## src/rtl/exec_sequencer_if.sv

```systemverilog
// Bus between the instruction memory / control unit side and the program sequencer.
// The sequencer side uses the slave modport; the driving side uses master.
interface exec_sequencer_if #(
  parameter int PC_W     = 4,
  parameter int OPCODE_W = 7,
  parameter int CNT_W    = 8
);
  logic                start;
  logic                step_mode;
  logic [OPCODE_W-1:0] opcode;
  logic                cu_regA_load;
  logic                cu_regB_load;
  logic [PC_W-1:0]     pc;
  logic                regA_load;
  logic                regB_load;
  logic                busy;
  logic                halted;
  logic [CNT_W-1:0]    instr_count;

  modport master (
    output start, step_mode, opcode, cu_regA_load, cu_regB_load,
    input  pc, regA_load, regB_load, busy, halted, instr_count
  );

  modport slave (
    input  start, step_mode, opcode, cu_regA_load, cu_regB_load,
    output pc, regA_load, regB_load, busy, halted, instr_count
  );
endinterface

```

## src/rtl/exec_sequencer.sv

```systemverilog
// FETCH/DECODE/EXEC program sequencer: owns the PC, gates register loads to the
// execute cycle, and provides start / single-step / sticky halt control.
module exec_sequencer #(
  parameter int                  PC_W        = 4,
  parameter int                  OPCODE_W    = 7,
  parameter logic [OPCODE_W-1:0] HALT_OPCODE = 7'h7F,
  parameter int                  CNT_W       = 8
) (
  input  logic              clk,
  input  logic              rst_n,
  exec_sequencer_if.slave   bus
);

  typedef enum logic [2:0] {
    IDLE   = 3'd0,
    FETCH  = 3'd1,
    DECODE = 3'd2,
    EXEC   = 3'd3,
    HALT   = 3'd4
  } state_t;

  state_t           state_q;
  state_t           state_nxt;
  logic [PC_W-1:0]  pc_q;
  logic [CNT_W-1:0] cnt_q;
  logic             rega_ld;
  logic             regb_ld;

  function automatic logic [CNT_W-1:0] sat_inc(input logic [CNT_W-1:0] v);
    if (&v) return v;
    return v + CNT_W'(1);
  endfunction

  always_ff @(posedge clk) begin
    if (!rst_n) begin
      state_q <= IDLE;
      pc_q    <= '0;
      cnt_q   <= '0;
    end else begin
      state_q <= state_nxt;
      if (state_q == EXEC) begin
        pc_q  <= pc_q + PC_W'(1);
        cnt_q <= sat_inc(cnt_q);
      end
    end
  end

  always_comb begin
    state_nxt = state_q;
    rega_ld   = 1'b0;
    regb_ld   = 1'b0;
    case (state_q)
      IDLE:   if (bus.start) state_nxt = FETCH;
      FETCH:  state_nxt = DECODE;
      DECODE: state_nxt = (bus.opcode == HALT_OPCODE) ? HALT : EXEC;
      EXEC: begin
        // Datapath registers have no reset, so loads must die with rst_n.
        rega_ld   = bus.cu_regA_load & rst_n;
        regb_ld   = bus.cu_regB_load & rst_n;
        state_nxt = bus.step_mode ? IDLE : FETCH;
      end
      HALT:   state_nxt = HALT;
      default: state_nxt = IDLE;
    endcase
  end

  assign bus.pc          = pc_q;
  assign bus.instr_count = cnt_q;
  assign bus.regA_load   = rega_ld;
  assign bus.regB_load   = regb_ld;
  assign bus.busy        = (state_q == FETCH) || (state_q == DECODE) || (state_q == EXEC);
  assign bus.halted      = (state_q == HALT);

endmodule

```

## src/flat_wrapper.sv

```systemverilog
// flat-port wrapper written by rule: the top's interface ports become plain ports
module exec_sequencer_flat 
#(
  parameter int                  PC_W        = 4,
  parameter int                  OPCODE_W    = 7,
  parameter logic [OPCODE_W-1:0] HALT_OPCODE = 7'h7F,
  parameter int                  CNT_W       = 8
)
  (clk, rst_n, bus_start, bus_step_mode, bus_opcode, bus_cu_regA_load, bus_cu_regB_load, bus_pc, bus_regA_load, bus_regB_load, bus_busy, bus_halted, bus_instr_count);
  exec_sequencer_if #(.PC_W(PC_W), .OPCODE_W(OPCODE_W), .CNT_W(CNT_W)) bus_i ();
  input  logic clk;
  input  logic rst_n;
  input wire logic [$bits(bus_i.start)-1:0] bus_start;
  input wire logic [$bits(bus_i.step_mode)-1:0] bus_step_mode;
  input wire logic [$bits(bus_i.opcode)-1:0] bus_opcode;
  input wire logic [$bits(bus_i.cu_regA_load)-1:0] bus_cu_regA_load;
  input wire logic [$bits(bus_i.cu_regB_load)-1:0] bus_cu_regB_load;
  output wire logic [$bits(bus_i.pc)-1:0] bus_pc;
  output wire logic [$bits(bus_i.regA_load)-1:0] bus_regA_load;
  output wire logic [$bits(bus_i.regB_load)-1:0] bus_regB_load;
  output wire logic [$bits(bus_i.busy)-1:0] bus_busy;
  output wire logic [$bits(bus_i.halted)-1:0] bus_halted;
  output wire logic [$bits(bus_i.instr_count)-1:0] bus_instr_count;
  assign bus_i.start = bus_start;
  assign bus_i.step_mode = bus_step_mode;
  assign bus_i.opcode = bus_opcode;
  assign bus_i.cu_regA_load = bus_cu_regA_load;
  assign bus_i.cu_regB_load = bus_cu_regB_load;
  assign bus_pc = bus_i.pc;
  assign bus_regA_load = bus_i.regA_load;
  assign bus_regB_load = bus_i.regB_load;
  assign bus_busy = bus_i.busy;
  assign bus_halted = bus_i.halted;
  assign bus_instr_count = bus_i.instr_count;
  exec_sequencer #(.PC_W(PC_W), .OPCODE_W(OPCODE_W), .HALT_OPCODE(HALT_OPCODE), .CNT_W(CNT_W)) u_core (.clk(clk), .rst_n(rst_n), .bus(bus_i));
endmodule
```

## config.mk

```make
export PLATFORM = asap7
export DESIGN_NAME = exec_sequencer_flat
export DESIGN_NICKNAME = d
export VERILOG_FILES = /design/src/rtl/exec_sequencer_if.sv /design/src/rtl/exec_sequencer.sv /design/src/flat_wrapper.sv
export SDC_FILE = /design/constraint.sdc
export NUM_CORES = 1
export LEC_CHECK = 0
export ABC_AREA = 1
export ABC_CLOCK_PERIOD_IN_PS = 304
export BUFFER_PORTS_ARGS = -buffer_cell BUFx2_ASAP7_75t_R
export CAP_MARGIN = 20
export CORE_MARGIN = 0.5
export CORE_UTILIZATION = 56
export CORNER = BC
export CTS_CLUSTER_DIAMETER = 40
export DETAILED_ROUTE_END_ITERATION = 6
export GPL_TIMING_DRIVEN = 0
export PLACE_DENSITY = 0.85
export SLEW_MARGIN = 20
export SYNTH_ARGS = -nofsm -noshare
export SYNTH_HDL_FRONTEND = slang
export SYNTH_SLANG_ARGS = --single-unit
```

## constraint.sdc

```tcl
# times in ps, capacitances in fF
create_clock -name clk -period 304 [get_ports clk]
set_input_delay 60.8 -clock clk [delete_from_list [all_inputs] [get_ports clk]]
set_output_delay 60.8 -clock clk [all_outputs]
set_load 5 [all_outputs]
```

# Word-level counts from Yosys, hierarchy flattened
# Index checks and enable logic that the tools add are counted.
totals:
  reg_bits: 15
  latch_bits: 0
  ram_bits: 0
  romBits: 0
  out_inout_bits: 16
  n_memories: 0
classes:
  add_sub_neg: 2
  multipliers: 0
  n_div: 0
  order_cmp: 0
  eq_ne: 7
  shift: 0
  mux: 10
  bitwise_logic: 2
  reduce_logical: 5
ops:
  columns: ["operator", "count"]
  rows:
  - ["3-bit one-hot mux with 5 select lines", 1]
  - ["8-bit by 1-bit adder with 8-bit output, second input constant", 1]
  - ["8-bit 2-to-1 mux", 1]
  - ["8-bit AND reduction", 1]
  - ["7-bit equality test, second input constant", 1]
  - ["3-bit by 2-bit equality test with 1-bit output, second input constant", 2]
  - ["1-bit 2-to-1 mux", 6]
  - ["3-bit 2-to-1 mux", 2]
  - ["4-bit by 1-bit adder with 4-bit output, second input constant", 1]
  - ["2-bit != test, second input constant", 2]
  - ["3-bit by 1-bit equality test with 1-bit output, second input constant", 1]
  - ["3-bit equality test, second input constant", 1]
  - ["3-bit zero test", 1]
  - ["1-bit bitwise AND", 2]
  - ["1-bit logical OR", 2]
  - ["2-bit AND reduction", 1]

# Depth between registers and ports, before layout
# Gate-level depths: netlist of run 1.
logic_depth:
  ltp_word: 6
  depth_mapped: 6

# Least setup slack after synthesis of run 1
# OpenSTA, ideal clock, no wires.
synth_path:
  path_type: "reg2out"
  startpoint: "register u_core.state_q[0]"
  endpoint: "output port bus_regA_load"
  t_arrival_ps: 124.1
  t_required_ps: 243.2
  slack_ps: 119.1
  stages_incl_launch_ff: 5
  n_path_buf: 1
  path_cell_list: "DFFHQNx1 INVx3 AND3x1 BUFx6f AND3x1"
synth_via:
  elab_chain_cells: 2
synth_rtl:
  columns: ["item", "line", "rtl"]
  rows:
  - ["start: declaration", "exec_sequencer.sv:22", "state_t state_q;"]
  - ["start signal: assignment", "exec_sequencer.sv:40", "state_q <= state_nxt;"]
  - ["3-bit by 2-bit equality test with 1-bit output", "exec_sequencer.sv:52", "case (state_q)"]
  - ["1-bit 2-to-1 mux", "exec_sequencer.sv:52", null]
  - ["end: declaration", "flat_wrapper.sv:19", "output wire logic [$bits(bus_i.regA_load)-1:0] bus_regA_load;"]
# No other way between the ends.

# Final worst setup path of run 1
layout_path:
  startpoint: "register u_core.state_q[0]"
  endpoint: "output port bus_regB_load"
layout_via:
  elab_chain_cells: 2
layout_rtl:
  columns: ["item", "line", "rtl"]
  rows:
  - ["3-bit by 2-bit equality test with 1-bit output", "exec_sequencer.sv:52", null]
  - ["1-bit 2-to-1 mux", "exec_sequencer.sv:52", null]
  - ["end: declaration", "flat_wrapper.sv:20", "output wire logic [$bits(bus_i.regB_load)-1:0] bus_regB_load;"]
# No other way between the ends.

==> impl_metrics.ini, run 1 <==
[final_layout]
utilization_pct = 75.20
drive_gt1_share_pct = 33.09
syn_to_final_growth_pct = 26.26
insertedDiodeCount = 0
final_area_um2 = 16.40
final_nets = 153
nFillCells = 111

[synthesis]
syn_area_um2 = 12.99
yosys_warnings = 1
synth_top_cells_by_count = INVx1, DFFHQNx1, NAND2x1, AOI21x1
ys.flop_type = DFFHQNx1
yosysUniqueCellTypes = 21
synth_top_cell_by_area = DFFHQNx1
ys_seq_area_share_pct = 33.67
async_flop_share_pct = 0
synth.most_common_cell = INVx1
synthTopCellsByArea = DFFHQNx1, AOI21x1, NAND2x1, OAI21x1, INVx1
syn_nets = 121
yosysTopAreaCellShare_pct = 33.67
synth-seq-cells = 15
syn_area_per_cell_um2 = 0.1203
syn_inst = 108

[route]
vias_per_cell = 5.434
drc_errors = 0
drt-initial-drc-count = 18
postRouteAntennaNets = 0
firstDrtPassIters = 3
wirelength_um = 209
post_drt_wl_per_cell_um = 1.208
vias = 940

[floorplan]
io_pins = 29
die_width_um = 5.816
start_util_pct = 59.56
die_h_um = 5.816
coreArea_um2 = 21.81
die_area_um2 = 33.83
rows = 17

[clock_tree]
cts_setup_buffers = 0
cts_resized = 0
clock_sinks = 15
cts_root_buffer = BUFx2
clk_latency_ps = 33
h-tree-depth = 1
cts_tree = done
numCtsBuffers = 3
holdBufCountCts = 0
clk_path_buf_depth = 2
clkSlewWorstSetupHoldPaths_ps = 22

[timing]
finalSetupViolCount = 0
worstMarginPinSlew_ps = 59.30
whs_ps = 40.83
fin_skew_ps = 3.391
fin_crit_ps = 234.3
setup_ws_ps = 69.73
setup_tns_ps = 0
relSlewSlack_pct = 81.47
hold_viol = 0
fmax_mhz = 4269
fin_crit_sh_pct = 77.06
drv_slew = 0
rsz0062_at_grt = false

[pwr]
swShare_pct = 28.94
p_int_w = 0.0001302
power_frac_comb_pct = 21.4
p_seq_share_pct = 45.3
netSwitchingPower_w = 0.00005302
power_density_mw_per_mm2 = 11170
clkPwrFrac_pct = 33.3
ir_worst_vdd_mv = 5.069
leakage_nw = 9.452

[place]
placedInstanceArea_um2 = 15.95
portBuffers = 27
dp_slack_ps = 108.7
dpl.hpwl_um = 175.7
gp_congestion = 0.5012

[setup_path]
crit_fanout = 8
worstPathArrival_ps = 173
criticalPathCategory = register to output port
start_kind = register
crit_required_ps = 243
end_kind = output port

[flow_run]
drv_cap = 0

[grt]
first_global_vias = 910
overflow = 0
grt_use_total_pct = 8.106
grt_start_max_net_pins = 11
grt_first_pass_wirelength_um = 348

[outcome]
outcome = finished clean

[hold_path]
hp-class = register to register
-- flip-flops by register name, indices dropped and copies added, names as in the netlist --
| signal | cells |
|---|---|
| u_core.bus.instr_count | 8 |
| u_core.bus.pc | 4 |
| u_core.state_q | 3 |
-- cells in the final DEF (no fill, tap or decap), drive strengths merged --
cell / instances
INV: 22
OAI22: 1
AOI211: 2
NOR2: 11
OAI21: 9
AND2: 1
AND3: 8
NAND3: 3
DFFHQN: 15
AOI21: 11
OA21: 5
BUF: 33
XOR2: 1
OR3: 1
AND4: 2
AO21: 1
NAND2: 13
-- cell families after synthesis --
logic type | after synthesis | synth area share, %
XOR/XNOR | 1 | 1.235
AND/OR/NAND/NOR | 39 | 29.07
AO/OA/AOI/OAI | 29 | 26.37
buffers and inverters | 24 | 9.652
flip-flops | 15 | 33.67
-- area by class of cell --
type / instances / area, um^2 / area share, %
inverter: 22 / 1.035 / 6.311
timing repair buffer: 27 / 1.968 / 12.00
tap: 34 / 0.9914 / 6.044
multi-input combinational: 69 / 7.363 / 44.89
buffer: 2 / 0.2187 / 1.333
clock buffer: 4 / 0.4520 / 2.756
sequential: 15 / 4.374 / 26.67
-- critical path: stages (launching register included) --
cell      delay (ps)
DFFHQNx1          52
INVx3             12
AND3x1            21
BUFx6f            17
AND3x1            18
BUFx2             19
-- power groups by stage --
stage / clock, W / combinational, W / sequential [W]
after CTS: 0.0000607 / 0.0000396 / 0.0000830
final: 0.0000610 / 0.0000393 / 0.0000829
after global routing: 0.0000628 / 0.0000410 / 0.0000832
after detailed placement: 0 / 0.0000395 / 0.0000860
after global placement: 0 / 0.0000390 / 0.0000860
after floorplan: 0 / 0.0000312 / 0.0000857
-- metrics by stage --
stage	power, W	std cells
after global placement	0.0001249	169
after CTS	0.0001833	173
after floorplan	0.0001169	108
after detailed placement	0.0001254	169
final	0.0001832	173
after global routing	0.0001870	173
-- path summary, 6_finish.rpt --
check                           slack [ps]                         to                 startpoint  depth (start not counted)
worst max-delay path                    70              bus_regB_load          u_core.state_q[0]                          5
worst min-delay path                    41  u_core.bus.instr_count[7]  u_core.bus.instr_count[7]                          1
worst max register to register         139  u_core.bus.instr_count[0]          u_core.state_q[0]                          6
worst min register to register          41  u_core.bus.instr_count[7]  u_core.bus.instr_count[7]                          1
-- per-layer routing --
metal,vias to the layer above,share of wire [%],wire [um],global-route usage [%]
M2,471,37,77,16.07
M3,42,52,108,17.17
M7,-,0,0,0
M5,0,4.3,9,3.742
M6,0,0,0,0
M1,409,-,-,-
M4,18,6.2,13,2.503
Note: power is estimated with default switching activity, not from simulation.
==> run 2, diff against run 1 <==
ABC_CLOCK_PERIOD_IN_PS = 190   (was 304)
CORE_UTILIZATION = 47   (was 56)
PLACE_DENSITY = 0.77   (was 0.85)
clock period = 190 ps   (was 304 ps; I/O delays follow)
==> run 2 against run 1 <==
Compared with the run above:
- routed wire length rose by 4.8%
- clock power rose by 60%
- sequential share of layout area decreased by 0.88 points
- count of clock-buffer cells in the layout is the same
- register-to-register slack worse by 110 ps
- die area increased by 16%
- via count up 6.6%
- first-iteration DRC count down 39%
- power up 65%
- critical path type unchanged
- critical endpoint is now bus_regA_load
- largest cell class unchanged
==> impl_metrics.ini, run 2 (synthesis gave the netlist of run 1 again) <==
[floorplan]
die_area_um2 = 39.15
io_pins = 29
die_width_um = 6.257
coreArea_um2 = 26.59
start_util_pct = 48.85
rows = 19
die_h_um = 6.257

[clock_tree]
clkSlewWorstSetupHoldPaths_ps = 22
cts_root_buffer = BUFx2
clk_path_buf_depth = 2
h-tree-depth = 1
clk_latency_ps = 32
numCtsBuffers = 3
clock_sinks = 15
cts_tree = done
holdBufCountCts = 0

[route]
wirelength_um = 219
postRouteAntennaNets = 0
firstDrtPassIters = 2
drc_errors = 0
drt-initial-drc-count = 11
vias = 1002
post_drt_wl_per_cell_um = 1.203
vias_per_cell = 5.505

[timing]
worstMarginPinSlew_ps = 55.81
fin_crit_sh_pct = 97.20
whs_ps = 24.55
rsz0062_at_grt = false
fmax_mhz = 5415
fin_crit_ps = 184.7
hold_viol = 0
setup_ws_ps = 5.324
drv_slew = 0
relSlewSlack_pct = 82.56
finalSetupViolCount = 0
fin_skew_ps = 2.769

[final_layout]
final-seq-area_um2 = 4.403
multi_input_area_um2 = 7.480
drive_gt1_share_pct = 37.50
nFillCells = 161
insertedDiodeCount = 0
final_cell_mix = BUFx2, INVx1, NAND2x1, DFFHQNx1, AOI21x1
syn_to_final_growth_pct = 31.42
final_nets = 158
final_common_cell = BUFx2
largest_reg_flops = 8

[grt]
grt_start_max_net_pins = 11
grt_first_pass_wirelength_um = 383
overflow = 0
first_global_vias = 1033
grt_use_total_pct = 7.997

[pwr]
ir_worst_vdd_mv = 7.966
power_density_mw_per_mm2 = 17750
leakage_nw = 10.13

[hold_path]
min_from = bus_step_mode
holdPathStages = 4
hp-class = input port to register
whs_endpoint = u_core.state_q[0]

[setup_path]
r2r_cells = 5
criticalPathCategory = register to output port
worstReg2RegStart = u_core.state_q[2]
crit_fanout = 4
start_kind = register
crit_required_ps = 152
worstPathArrival_ps = 147
end_kind = output port
regToRegEndpoint = u_core.bus.instr_count[0]
rrSetupSlack_ps = 29

[flow_run]
drv_cap = 0

[outcome]
outcome = finished clean

[place]
gp_congestion = 0.4858
portBuffers = 27
dp_slack_ps = 15.93
dpl.hpwl_um = 174.3
==> run 2: changes by cell type in the layout (fill, tap and decap cells not counted), moves of 2 or more <==
cell / before / now
DFFHQNx2: 0 / 2
BUFx2: 31 / 29
BUFx3: 0 / 8
DFFHQNx1: 15 / 13
==> run 2: worst max-delay path: stages (launching register included) <==
cell and delay [ps]:
DFFHQNx2 48, INVx3 8, AND3x4 21, AND3x1 19, BUFx3 17
==> run 2: worst max-delay path by stage <==
stage,endpoint,cells after the start,start,slack (ps)
4_1_cts,bus_regA_load,5,u_core.state_q[0],-6
6_report,bus_regA_load,4,u_core.state_q[0],5
2_1_floorplan,bus_regA_load,4,u_core.state_q[0],28
3_5_place_dp,bus_regA_load,5,u_core.state_q[0],16
5_1_grt,bus_regA_load,4,u_core.state_q[0],0.7
3_3_place_gp,bus_regB_load,5,u_core.state_q[0],18
==> run 2: per-stage QoR <==
| stage | area [um^2] | setup TNS, ps | std cells | total power (W) | util [%] |
|---|---|---|---|---|---|
| after floorplan | 12.99 | 0 | 108 | 0.0001870 | - |
| after global placement | 16.07 | 0 | 173 | 0.0002000 | 60.42 |
| after detailed placement | 16.07 | 0 | 173 | 0.0002004 | 60.42 |
| after CTS | 17.01 | -10.24 | 182 | 0.0003046 | 63.98 |
| after global routing | 17.07 | 0 | 182 | 0.0003104 | 64.20 |
| final | 17.07 | 0 | 182 | 0.0003030 | 64.20 |
==> run 2: what timing repair did <==
action	in CTS	in global routing
setup endpoints to repair	2	2
gates resized for setup	4	2
setup buffers	5	1
pin swaps	0	1
==> run 2: report_power, final <==
part           internal [W]  switching (W)
logic             0.0000323      0.0000414
clock network     0.0000567      0.0000409
registers          0.000127     0.00000481
==> run 2: area by class of cell <==
cell class | instances | area share (%)
buffer | 1 | 0.4270
clock buffer | 4 | 2.647
inverter | 22 | 6.063
multi-input combinational | 69 | 43.81
sequential | 15 | 25.79
tap | 38 | 6.490
timing repair buffer | 33 | 14.77
==> run 2: per-layer routing <==
metal	routed length, um	part of all wire [%]	global-route usage [%]
M7	0	0	0
M6	0	0	0
M5	11	5.0	3.938
M4	15	6.8	1.742
M3	112	51	17.80
M2	79	36	15.35
